[src/rtl/forwarding_hazard_unit.sv]
// Operand forwarding and load-use stall unit fed by ID-stage decode fields.
// Define FWD_STALL_COUNTER_EN to add the saturating stall_count_o port.
module forwarding_hazard_unit #(
  parameter int REG_BITS = 5,
  parameter int CNT_BITS = 16
) (
  input  logic                clk,
  input  logic                reset,
  input  logic [REG_BITS-1:0] rs_id_i,
  input  logic [REG_BITS-1:0] rt_id_i,
  input  logic                rs_used_id_i,
  input  logic                rt_used_id_i,
  input  logic                reg_write_id_i,
  input  logic                mem_read_id_i,
  input  logic [REG_BITS-1:0] write_reg_id_i,
  input  logic                flush_i,
  output logic [1:0]          forward_a_o,
  output logic [1:0]          forward_b_o,
  output logic                stall_o
`ifdef FWD_STALL_COUNTER_EN
  ,
  output logic [CNT_BITS-1:0] stall_count_o
`endif
);

  if (CNT_BITS < 1 || REG_BITS < 1) begin : g_bad_param
    $error("REG_BITS and CNT_BITS must be at least 1");
  end

  logic                r_ex_valid;
  logic                r_ex_rw;
  logic                r_ex_load;
  logic [REG_BITS-1:0] r_ex_dest;
  logic [REG_BITS-1:0] r_ex_rs;
  logic [REG_BITS-1:0] r_ex_rt;
  logic                r_ex_rs_used;
  logic                r_ex_rt_used;

  logic                r_mem_valid;
  logic                r_mem_rw;
  logic                r_mem_load;
  logic [REG_BITS-1:0] r_mem_dest;

  logic                r_wb_valid;
  logic                r_wb_rw;
  logic                r_wb_load;
  logic [REG_BITS-1:0] r_wb_dest;

  logic w_mem_ok;
  logic w_wb_ok;
  logic w_stall;
  logic w_rs_hit;
  logic w_rt_hit;
  logic w_issue;

  // A load in MEM has no result yet, so only ALU producers forward from MEM.
  assign w_mem_ok = r_mem_valid && r_mem_rw && !r_mem_load
                    && (r_mem_dest != '0);
  assign w_wb_ok  = r_wb_valid && r_wb_rw && (r_wb_dest != '0);

  always_comb begin
    forward_a_o = 2'b00;
    if (w_mem_ok && r_ex_rs_used && (r_mem_dest == r_ex_rs))
      forward_a_o = 2'b01;
    else if (w_wb_ok && r_ex_rs_used && (r_wb_dest == r_ex_rs))
      forward_a_o = 2'b10;
  end

  always_comb begin
    forward_b_o = 2'b00;
    if (w_mem_ok && r_ex_rt_used && (r_mem_dest == r_ex_rt))
      forward_b_o = 2'b01;
    else if (w_wb_ok && r_ex_rt_used && (r_wb_dest == r_ex_rt))
      forward_b_o = 2'b10;
  end

  assign w_rs_hit = rs_used_id_i && (rs_id_i == r_ex_dest);
  assign w_rt_hit = rt_used_id_i && (rt_id_i == r_ex_dest);
  assign w_stall  = r_ex_valid && r_ex_load && (r_ex_dest != '0)
                    && (w_rs_hit || w_rt_hit);
  assign stall_o  = w_stall;
  assign w_issue  = !w_stall && !flush_i;

  always_ff @(posedge clk) begin
    if (reset) begin
      r_ex_valid   <= 1'b0;
      r_ex_rw      <= 1'b0;
      r_ex_load    <= 1'b0;
      r_ex_dest    <= '0;
      r_ex_rs      <= '0;
      r_ex_rt      <= '0;
      r_ex_rs_used <= 1'b0;
      r_ex_rt_used <= 1'b0;
      r_mem_valid  <= 1'b0;
      r_mem_rw     <= 1'b0;
      r_mem_load   <= 1'b0;
      r_mem_dest   <= '0;
      r_wb_valid   <= 1'b0;
      r_wb_rw      <= 1'b0;
      r_wb_load    <= 1'b0;
      r_wb_dest    <= '0;
    end else begin
      r_wb_valid  <= r_mem_valid;
      r_wb_rw     <= r_mem_rw;
      r_wb_load   <= r_mem_load;
      r_wb_dest   <= r_mem_dest;
      r_mem_valid <= r_ex_valid;
      r_mem_rw    <= r_ex_rw;
      r_mem_load  <= r_ex_load;
      r_mem_dest  <= r_ex_dest;
      if (w_issue) begin
        r_ex_valid   <= 1'b1;
        r_ex_rw      <= reg_write_id_i;
        r_ex_load    <= mem_read_id_i;
        r_ex_dest    <= write_reg_id_i;
        r_ex_rs      <= rs_id_i;
        r_ex_rt      <= rt_id_i;
        r_ex_rs_used <= rs_used_id_i;
        r_ex_rt_used <= rt_used_id_i;
      end else begin
        r_ex_valid   <= 1'b0;
        r_ex_rw      <= 1'b0;
        r_ex_load    <= 1'b0;
        r_ex_dest    <= '0;
        r_ex_rs      <= '0;
        r_ex_rt      <= '0;
        r_ex_rs_used <= 1'b0;
        r_ex_rt_used <= 1'b0;
      end
    end
  end

`ifdef FWD_STALL_COUNTER_EN
  logic [CNT_BITS-1:0] r_stall_cnt;

  always_ff @(posedge clk) begin
    if (reset)
      r_stall_cnt <= '0;
    else if (w_stall && (r_stall_cnt != '1))
      r_stall_cnt <= r_stall_cnt + CNT_BITS'(1);
  end

  assign stall_count_o = r_stall_cnt;
`else
  logic w_wb_load_unused;
  assign w_wb_load_unused = r_wb_load;
`endif

endmodule

[config.mk]
export PLATFORM = ihp-sg13g2
export DESIGN_NAME = forwarding_hazard_unit
export DESIGN_NICKNAME = d
export VERILOG_FILES = /design/src/rtl/forwarding_hazard_unit.sv
export SDC_FILE = /design/constraint.sdc
export NUM_CORES = 1
export LEC_CHECK = 0
export ABC_CLOCK_PERIOD_IN_PS = 2300
export BUFFER_PORTS_ARGS = -buffer_cell sg13g2_buf_4
export CORE_MARGIN = 24
export CORE_UTILIZATION = 59
export DETAILED_ROUTE_END_ITERATION = 8
export PLACE_DENSITY = 0.84
export SYNTH_ARGS = -nofsm -noshare
export SYNTH_HDL_FRONTEND = slang
export SYNTH_SLANG_ARGS = --single-unit
[constraint.sdc]
create_clock -name clk -period 2.3 [get_ports clk]
set_clock_uncertainty 0.15 [all_clocks]
set_input_delay 0.345 -clock clk [delete_from_list [all_inputs] [get_ports clk]]
set_output_delay 0.345 -clock clk [all_outputs]
set_load 0.005 [all_outputs]
==> results of run 1 <==
[cell usage in the layout (no fill, tap or decap), types with 2 or more instances in the layout]
cell type and n:
buf_4 35, dfrbpq_1 35, tiehi 35, inv_1 26, xor2_1 26, nor2_1 23, nor2b_1 14, nor4_1 7
xnor2_1 4, buf_1 4, nand3_1 3, and4_1 2, o21ai_1 2, nor3_1 2
[per-stage QoR]
| stage | hold WS [ps] | worst slack, ps | cells | util, % | area [sq um] |
|---|---|---|---|---|---|
| floorplan | 96.4 | 1050 | 185 | - | 3120 |
| finish | 117 | 629 | 226 | 81.5 | 3640 |
| global placement | 105 | 732 | 212 | 77.9 | 3490 |
| detailed placement | 113 | 701 | 212 | 77.9 | 3490 |
| global route | 107 | 532 | 226 | 81.5 | 3640 |
| CTS | 114 | 640 | 226 | 81.5 | 3640 |
[final timing paths]
path           startpoint             end  slack [ps]
max          r_wb_dest[4]  forward_a_o[1]         630
min               r_ex_rw        r_mem_rw         120
max reg2reg  r_ex_dest[0]      r_ex_rt[2]         860
min reg2reg       r_ex_rw        r_mem_rw         120
[kinds of logic (layout without fill, tap and decap cells)]
| kind of cell | after synthesis | count (layout) | share of synthesized area, % |
|---|---|---|---|
| AOI/OAI and AO/OA | 4 | 4 | 1.33 |
| xor gates and xnor gates | 30 | 30 | 15.2 |
| buffers and inverters | 24 | 65 | 5.25 |
| DFF | 35 | 35 | 59.8 |
| other | 1 | 35 | 0.253 |
| and+or+nand+nor | 57 | 57 | 18.2 |
[area by class of cell]
class,instances,area [sq um]
inverters,21,114
clock buffers,9,131
repair buffers,30,406
tie cells,35,254
fillers,168,829
flip-flops and latches,35,1710
clock inverters,5,27.2
multi-input cells,91,996
[layer usage]
metal | global-route usage, % | share of wire (%)
Metal2 | 12.1 | 58
Metal3 | 7.17 | 40
Metal4 | 0.269 | 2.1
Metal5 | 0 | 0
[report_power, final]
group	internal, uW	switching (uW)	total (uW)
clock	150	134	283
combinational	40.6	33.2	73.8
sequential	844	10.5	855
[critical path: cells and delay by family, from the launching register on]
| kind | cells | cell delay (ps) |
|---|---|---|
| XOR/XNOR | 1 | 110 |
| buffers and inverters | 1 | 120 |
| flip-flops | 1 | 210 |
| AND/OR/NAND/NOR | 3 | 510 |
[state kept, by name, indices dropped and copies added, names as in the netlist]
signal and cells:
r_ex_dest 5, r_ex_rs 5, r_ex_rt 5, r_mem_dest 5, r_wb_dest 5, r_ex_load 1
r_ex_rs_used 1, r_ex_rt_used 1, r_ex_rw 1, r_ex_valid 1, r_mem_load 1, r_mem_rw 1
r_mem_valid 1, r_wb_rw 1, r_wb_valid 1
==> run metrics, run 1 <==
CP arrival 1180 ps; CTS tree built; Routed WL 4.42 mm; Mapped Area 0.00287 sq mm; setup tns final 0 ps; Hold Crit Class flip-flop to flip-flop; fin nets 245; Clock Sinks 35; initial antenna violation count 0; Via-to-Cell Ratio 4.71; Crit Path Max Fanout 3; vias in the first global route 1142; Num CTS Buffers 9; Critical Path RT 1800 ps; status completed; max incr delay on CP 250 ps; dominant cell by count in the synthesized netlist dfrbpq_1; clk slew on worst S/H paths 40 ps; Vias 1065; Worst R2R Path Depth 6; # H-tree levels 3; Initial DRC Count 51; Die ar. 0.0139 sq mm; Metal2 WL 2.55 mm; core area 0.00447 sq mm; RSZ-0062 raised after global routing false; final hold vios 0; GRT Resource Usage Total 4.73%; Least-Margin Pin Slew 243 ps; Worst setup SP type flip-flop; post-route ant nets 0; num rows 17; maximum clock insertion buffer count 2; slew margin rel. 90.3%; hold buffers post-CTS 0; I/O pin total 27; Starting Density 64.1%; GR Overflow Total 0; MaxCap Viol Count 0; Tmin final 1670 ps; Synth top area share 59.8%; top cells by instance count after synthesis dfrbpq_1, xor2_1, nor2_1, inv_1, nor2b_1; wire length per cell 19.6 um; CP cell instances xor2_1 > nor4_1 > nand3_1 > nor3_1 > buf_4; leading area contributor after synthesis dfrbpq_1; Port Buf Inserts 26; post-synth cell types 22; Initial DRT Pass Iterations 4; Yosys Warn Count 1; Tap Cells 0; Overall Power 1210 uW; first-pass GRT wire length 7.06 mm; Worst Path Class, Setup flip-flop to output port; ranking of synthesized cells by area dfrbpq_1, xor2_1, nor2_1, nor2b_1, inv_1; worst hold path cell count 1; syn_area_per_cell 19.0 sq um; FMAX 598 MHz; largest net degree at the start of global routing 9; area delta synth->final 27.0%; fin crit share 72.7%; slowest stage cell on the critical path nor4_1; WL Metal4 91 um; routability cong. 0.504; pwr dens 333 mW/mm^2; clk root buf buf_4; Setup-failing EPs final 0; DIE HEIGHT 118 um; # resized after CTS 0; Worst IR Drop VDD 0.00185 V; share of cells above drive strength 1 16.4%; Metal3 wire len 1.78 mm; Cells after Synth 151; DIE WIDTH 118 um; post-synthesis sequential element count 35; Main synth FF type dfrbpq_1; Post-CTS Setup Inserts 0; max-fanout violation count 0; Pleak 0.0762 uW; drt drc 0; max-slew violations 0; DP HPWL 3.65 mm; Antenna Cells 0; post-synthesis sequential area ratio 59.8%; Clock Latency Late Sink 210 ps; crit path capture type output port
(Power assumes the default switching activity.)
==> run 2: changes to the inputs <==
--- a/config.mk
+++ b/config.mk
@@ -5,12 +5,13 @@
 export SDC_FILE = /design/constraint.sdc
 export NUM_CORES = 1
 export LEC_CHECK = 0
-export ABC_CLOCK_PERIOD_IN_PS = 2300
+export ABC_CLOCK_PERIOD_IN_PS = 1500
 export BUFFER_PORTS_ARGS = -buffer_cell sg13g2_buf_4
+export CORE_ASPECT_RATIO = 1.4
 export CORE_MARGIN = 24
-export CORE_UTILIZATION = 59
+export CORE_UTILIZATION = 50
 export DETAILED_ROUTE_END_ITERATION = 8
-export PLACE_DENSITY = 0.84
+export PLACE_DENSITY = 0.76
 export SYNTH_ARGS = -nofsm -noshare
 export SYNTH_HDL_FRONTEND = slang
 export SYNTH_SLANG_ARGS = --single-unit
==> constraint.sdc (replaced) <==
create_clock -name clk -period 1.5 [get_ports clk]
set_clock_uncertainty 0.15 [all_clocks]
set_input_delay 0.225 -clock clk [delete_from_list [all_inputs] [get_ports clk]]
set_output_delay 0.225 -clock clk [all_outputs]
set_load 0.005 [all_outputs]
==> run metrics, run 2 (same netlist as run 1, synthesis figures left out) <==
slew margin rel. 92.9%; Final Util 70.5%; Tmin final 1420 ps; MaxCap Viol Count 0; Metal2 WL 2.89 mm; Top delay family on crit path simple AND/OR/NAND/NOR gates; Routed WL 4.63 mm; Least-Margin Pin Slew 178 ps; max-slew violations 0; setup tns final 0 ps; CP arrival 1050 ps; WL Metal4 146 um; wire length per cell 19.4 um; vias in the first global route 1106; max incr delay on CP 220 ps; Setup-failing EPs final 0; CTS tree built; pre-CTS setup slack 162 ps; DIE WIDTH 112 um; area delta synth->final 36.4%; top sig layer Metal4; final hold vios 0; Hold Crit Class primary input to flip-flop; pwr dens 481 mW/mm^2; Clock Sinks 35; Initial DRC Count 52; Critical Path RT 1120 ps; Worst Path Class, Setup flip-flop to output port; DIE HEIGHT 138 um; status completed; clk root buf buf_4; Via-to-Cell Ratio 4.58; Clock Latency Late Sink 210 ps; slowest stage cell on the critical path dfrbpq_1; clk slew on worst S/H paths 40 ps; routability cong. 0.501; Die ar. 0.0154 sq mm; Antenna Cells 0; GRT Resource Usage Total 4.42%; Pleak 0.124 uW; share of cells above drive strength 1 18.8%; fin nets 258; fillcell total 267; R2R Setup Slk 150 ps; core area 0.00555 sq mm; # H-tree levels 3; Num CTS Buffers 9; Port Buf Inserts 26; Overall Power 1880 uW; post-route ant nets 0; DP HPWL 3.66 mm; Worst Path Buf+Inv 1; max-fanout violation count 0; most frequent cells in the layout buf_4, dfrbpq_1, tiehi; I/O pin total 27; num rows 23; Starting Density 51.7%; FMAX 702 MHz; min setup slack post-route 76.4 ps; crit path capture type output port; maximum clock insertion buffer count 2; Metal3 wire len 1.59 mm; Initial DRT Pass Iterations 4; Worst IR Drop VDD 0.00310 V; initial antenna violation count 0; drt drc 0; Worst setup SP type flip-flop; GR Overflow Total 0; Tap Cells 0; largest net degree at the start of global routing 9; Crit Path Max Fanout 4; fin crit share 94.9%; Vias 1095; CP cell instances xor2_1 > nor4_1 > a22oi_1 > nor2_1 > buf_4; first-pass GRT wire length 7.09 mm; RSZ-0062 raised after global routing false
## run 2: cell types whose count changed in the layout (fill, tap and decap cells not counted), moves of 2 or more
cell / change
nor4_1: -5
dlygate4sd3_1: +11
nor3_1: -2
nor4_2: +5
buf_1: +2
nor3_2: +2
## run 2: where the power goes
| group | total, uW | switching (uW) | internal [uW] |
|---|---|---|---|
| logic | 138 | 56.5 | 81.9 |
| registers | 1310 | 16.0 | 1290 |
| clock network | 431 | 201 | 229 |
## run 2: what timing repair did
item,in CTS,in global routing
hold endpoints to repair,6,5
setup buffers,0,1
setup endpoints to repair,1,4
pin swaps,0,6
gates cloned,0,0
gates resized for setup,1,7
hold buffers,6,5
## run 2: worst min-delay path: cells and delay by family
kind                   cells  cell delay (ps)
buffers and inverters      2               90
and+or+nand+nor            1               30
## run 2: final cells by class
cell class | count | area [sq um] | area share, %
Clock buffer | 9 | 131 | 3.34
Clock inverter | 5 | 27.2 | 0.696
Inverter | 21 | 114 | 2.92
Multi-Input combinational cell | 91 | 1070 | 27.4
Sequential cell | 35 | 1710 | 43.8
Tie cell | 35 | 254 | 6.49
Timing Repair Buffer | 43 | 601 | 15.4
## run 2: worst paths after layout
check                    start      endpoint  cells past startpoint
setup / recovery  r_ex_dest[2]       stall_o                      5
setup reg to reg  r_ex_dest[2]  r_ex_dest[0]                      7
hold / removal      rt_id_i[3]    r_ex_rt[3]                      3
hold reg to reg        r_ex_rw      r_mem_rw                      1
## run 2: routing by layer
metal | GRT usage, % | vias to the layer above
Metal1 | - | 637
Metal4 | 0.151 | 0
Metal3 | 5.61 | 19
Metal2 | 12.7 | 439
Metal5 | 0 | -
## run 2: per-stage QoR
| stage | hold slack [ps] | area (sq um) | instances |
|---|---|---|---|
| finish | 14.9 | 3910 | 239 |
| global route | 5.28 | 3910 | 239 |
| CTS | 1.80 | 3760 | 233 |
| detailed placement | 109 | 3490 | 213 |
| global placement | 104 | 3490 | 213 |
| floorplan | 96.4 | 3120 | 185 |
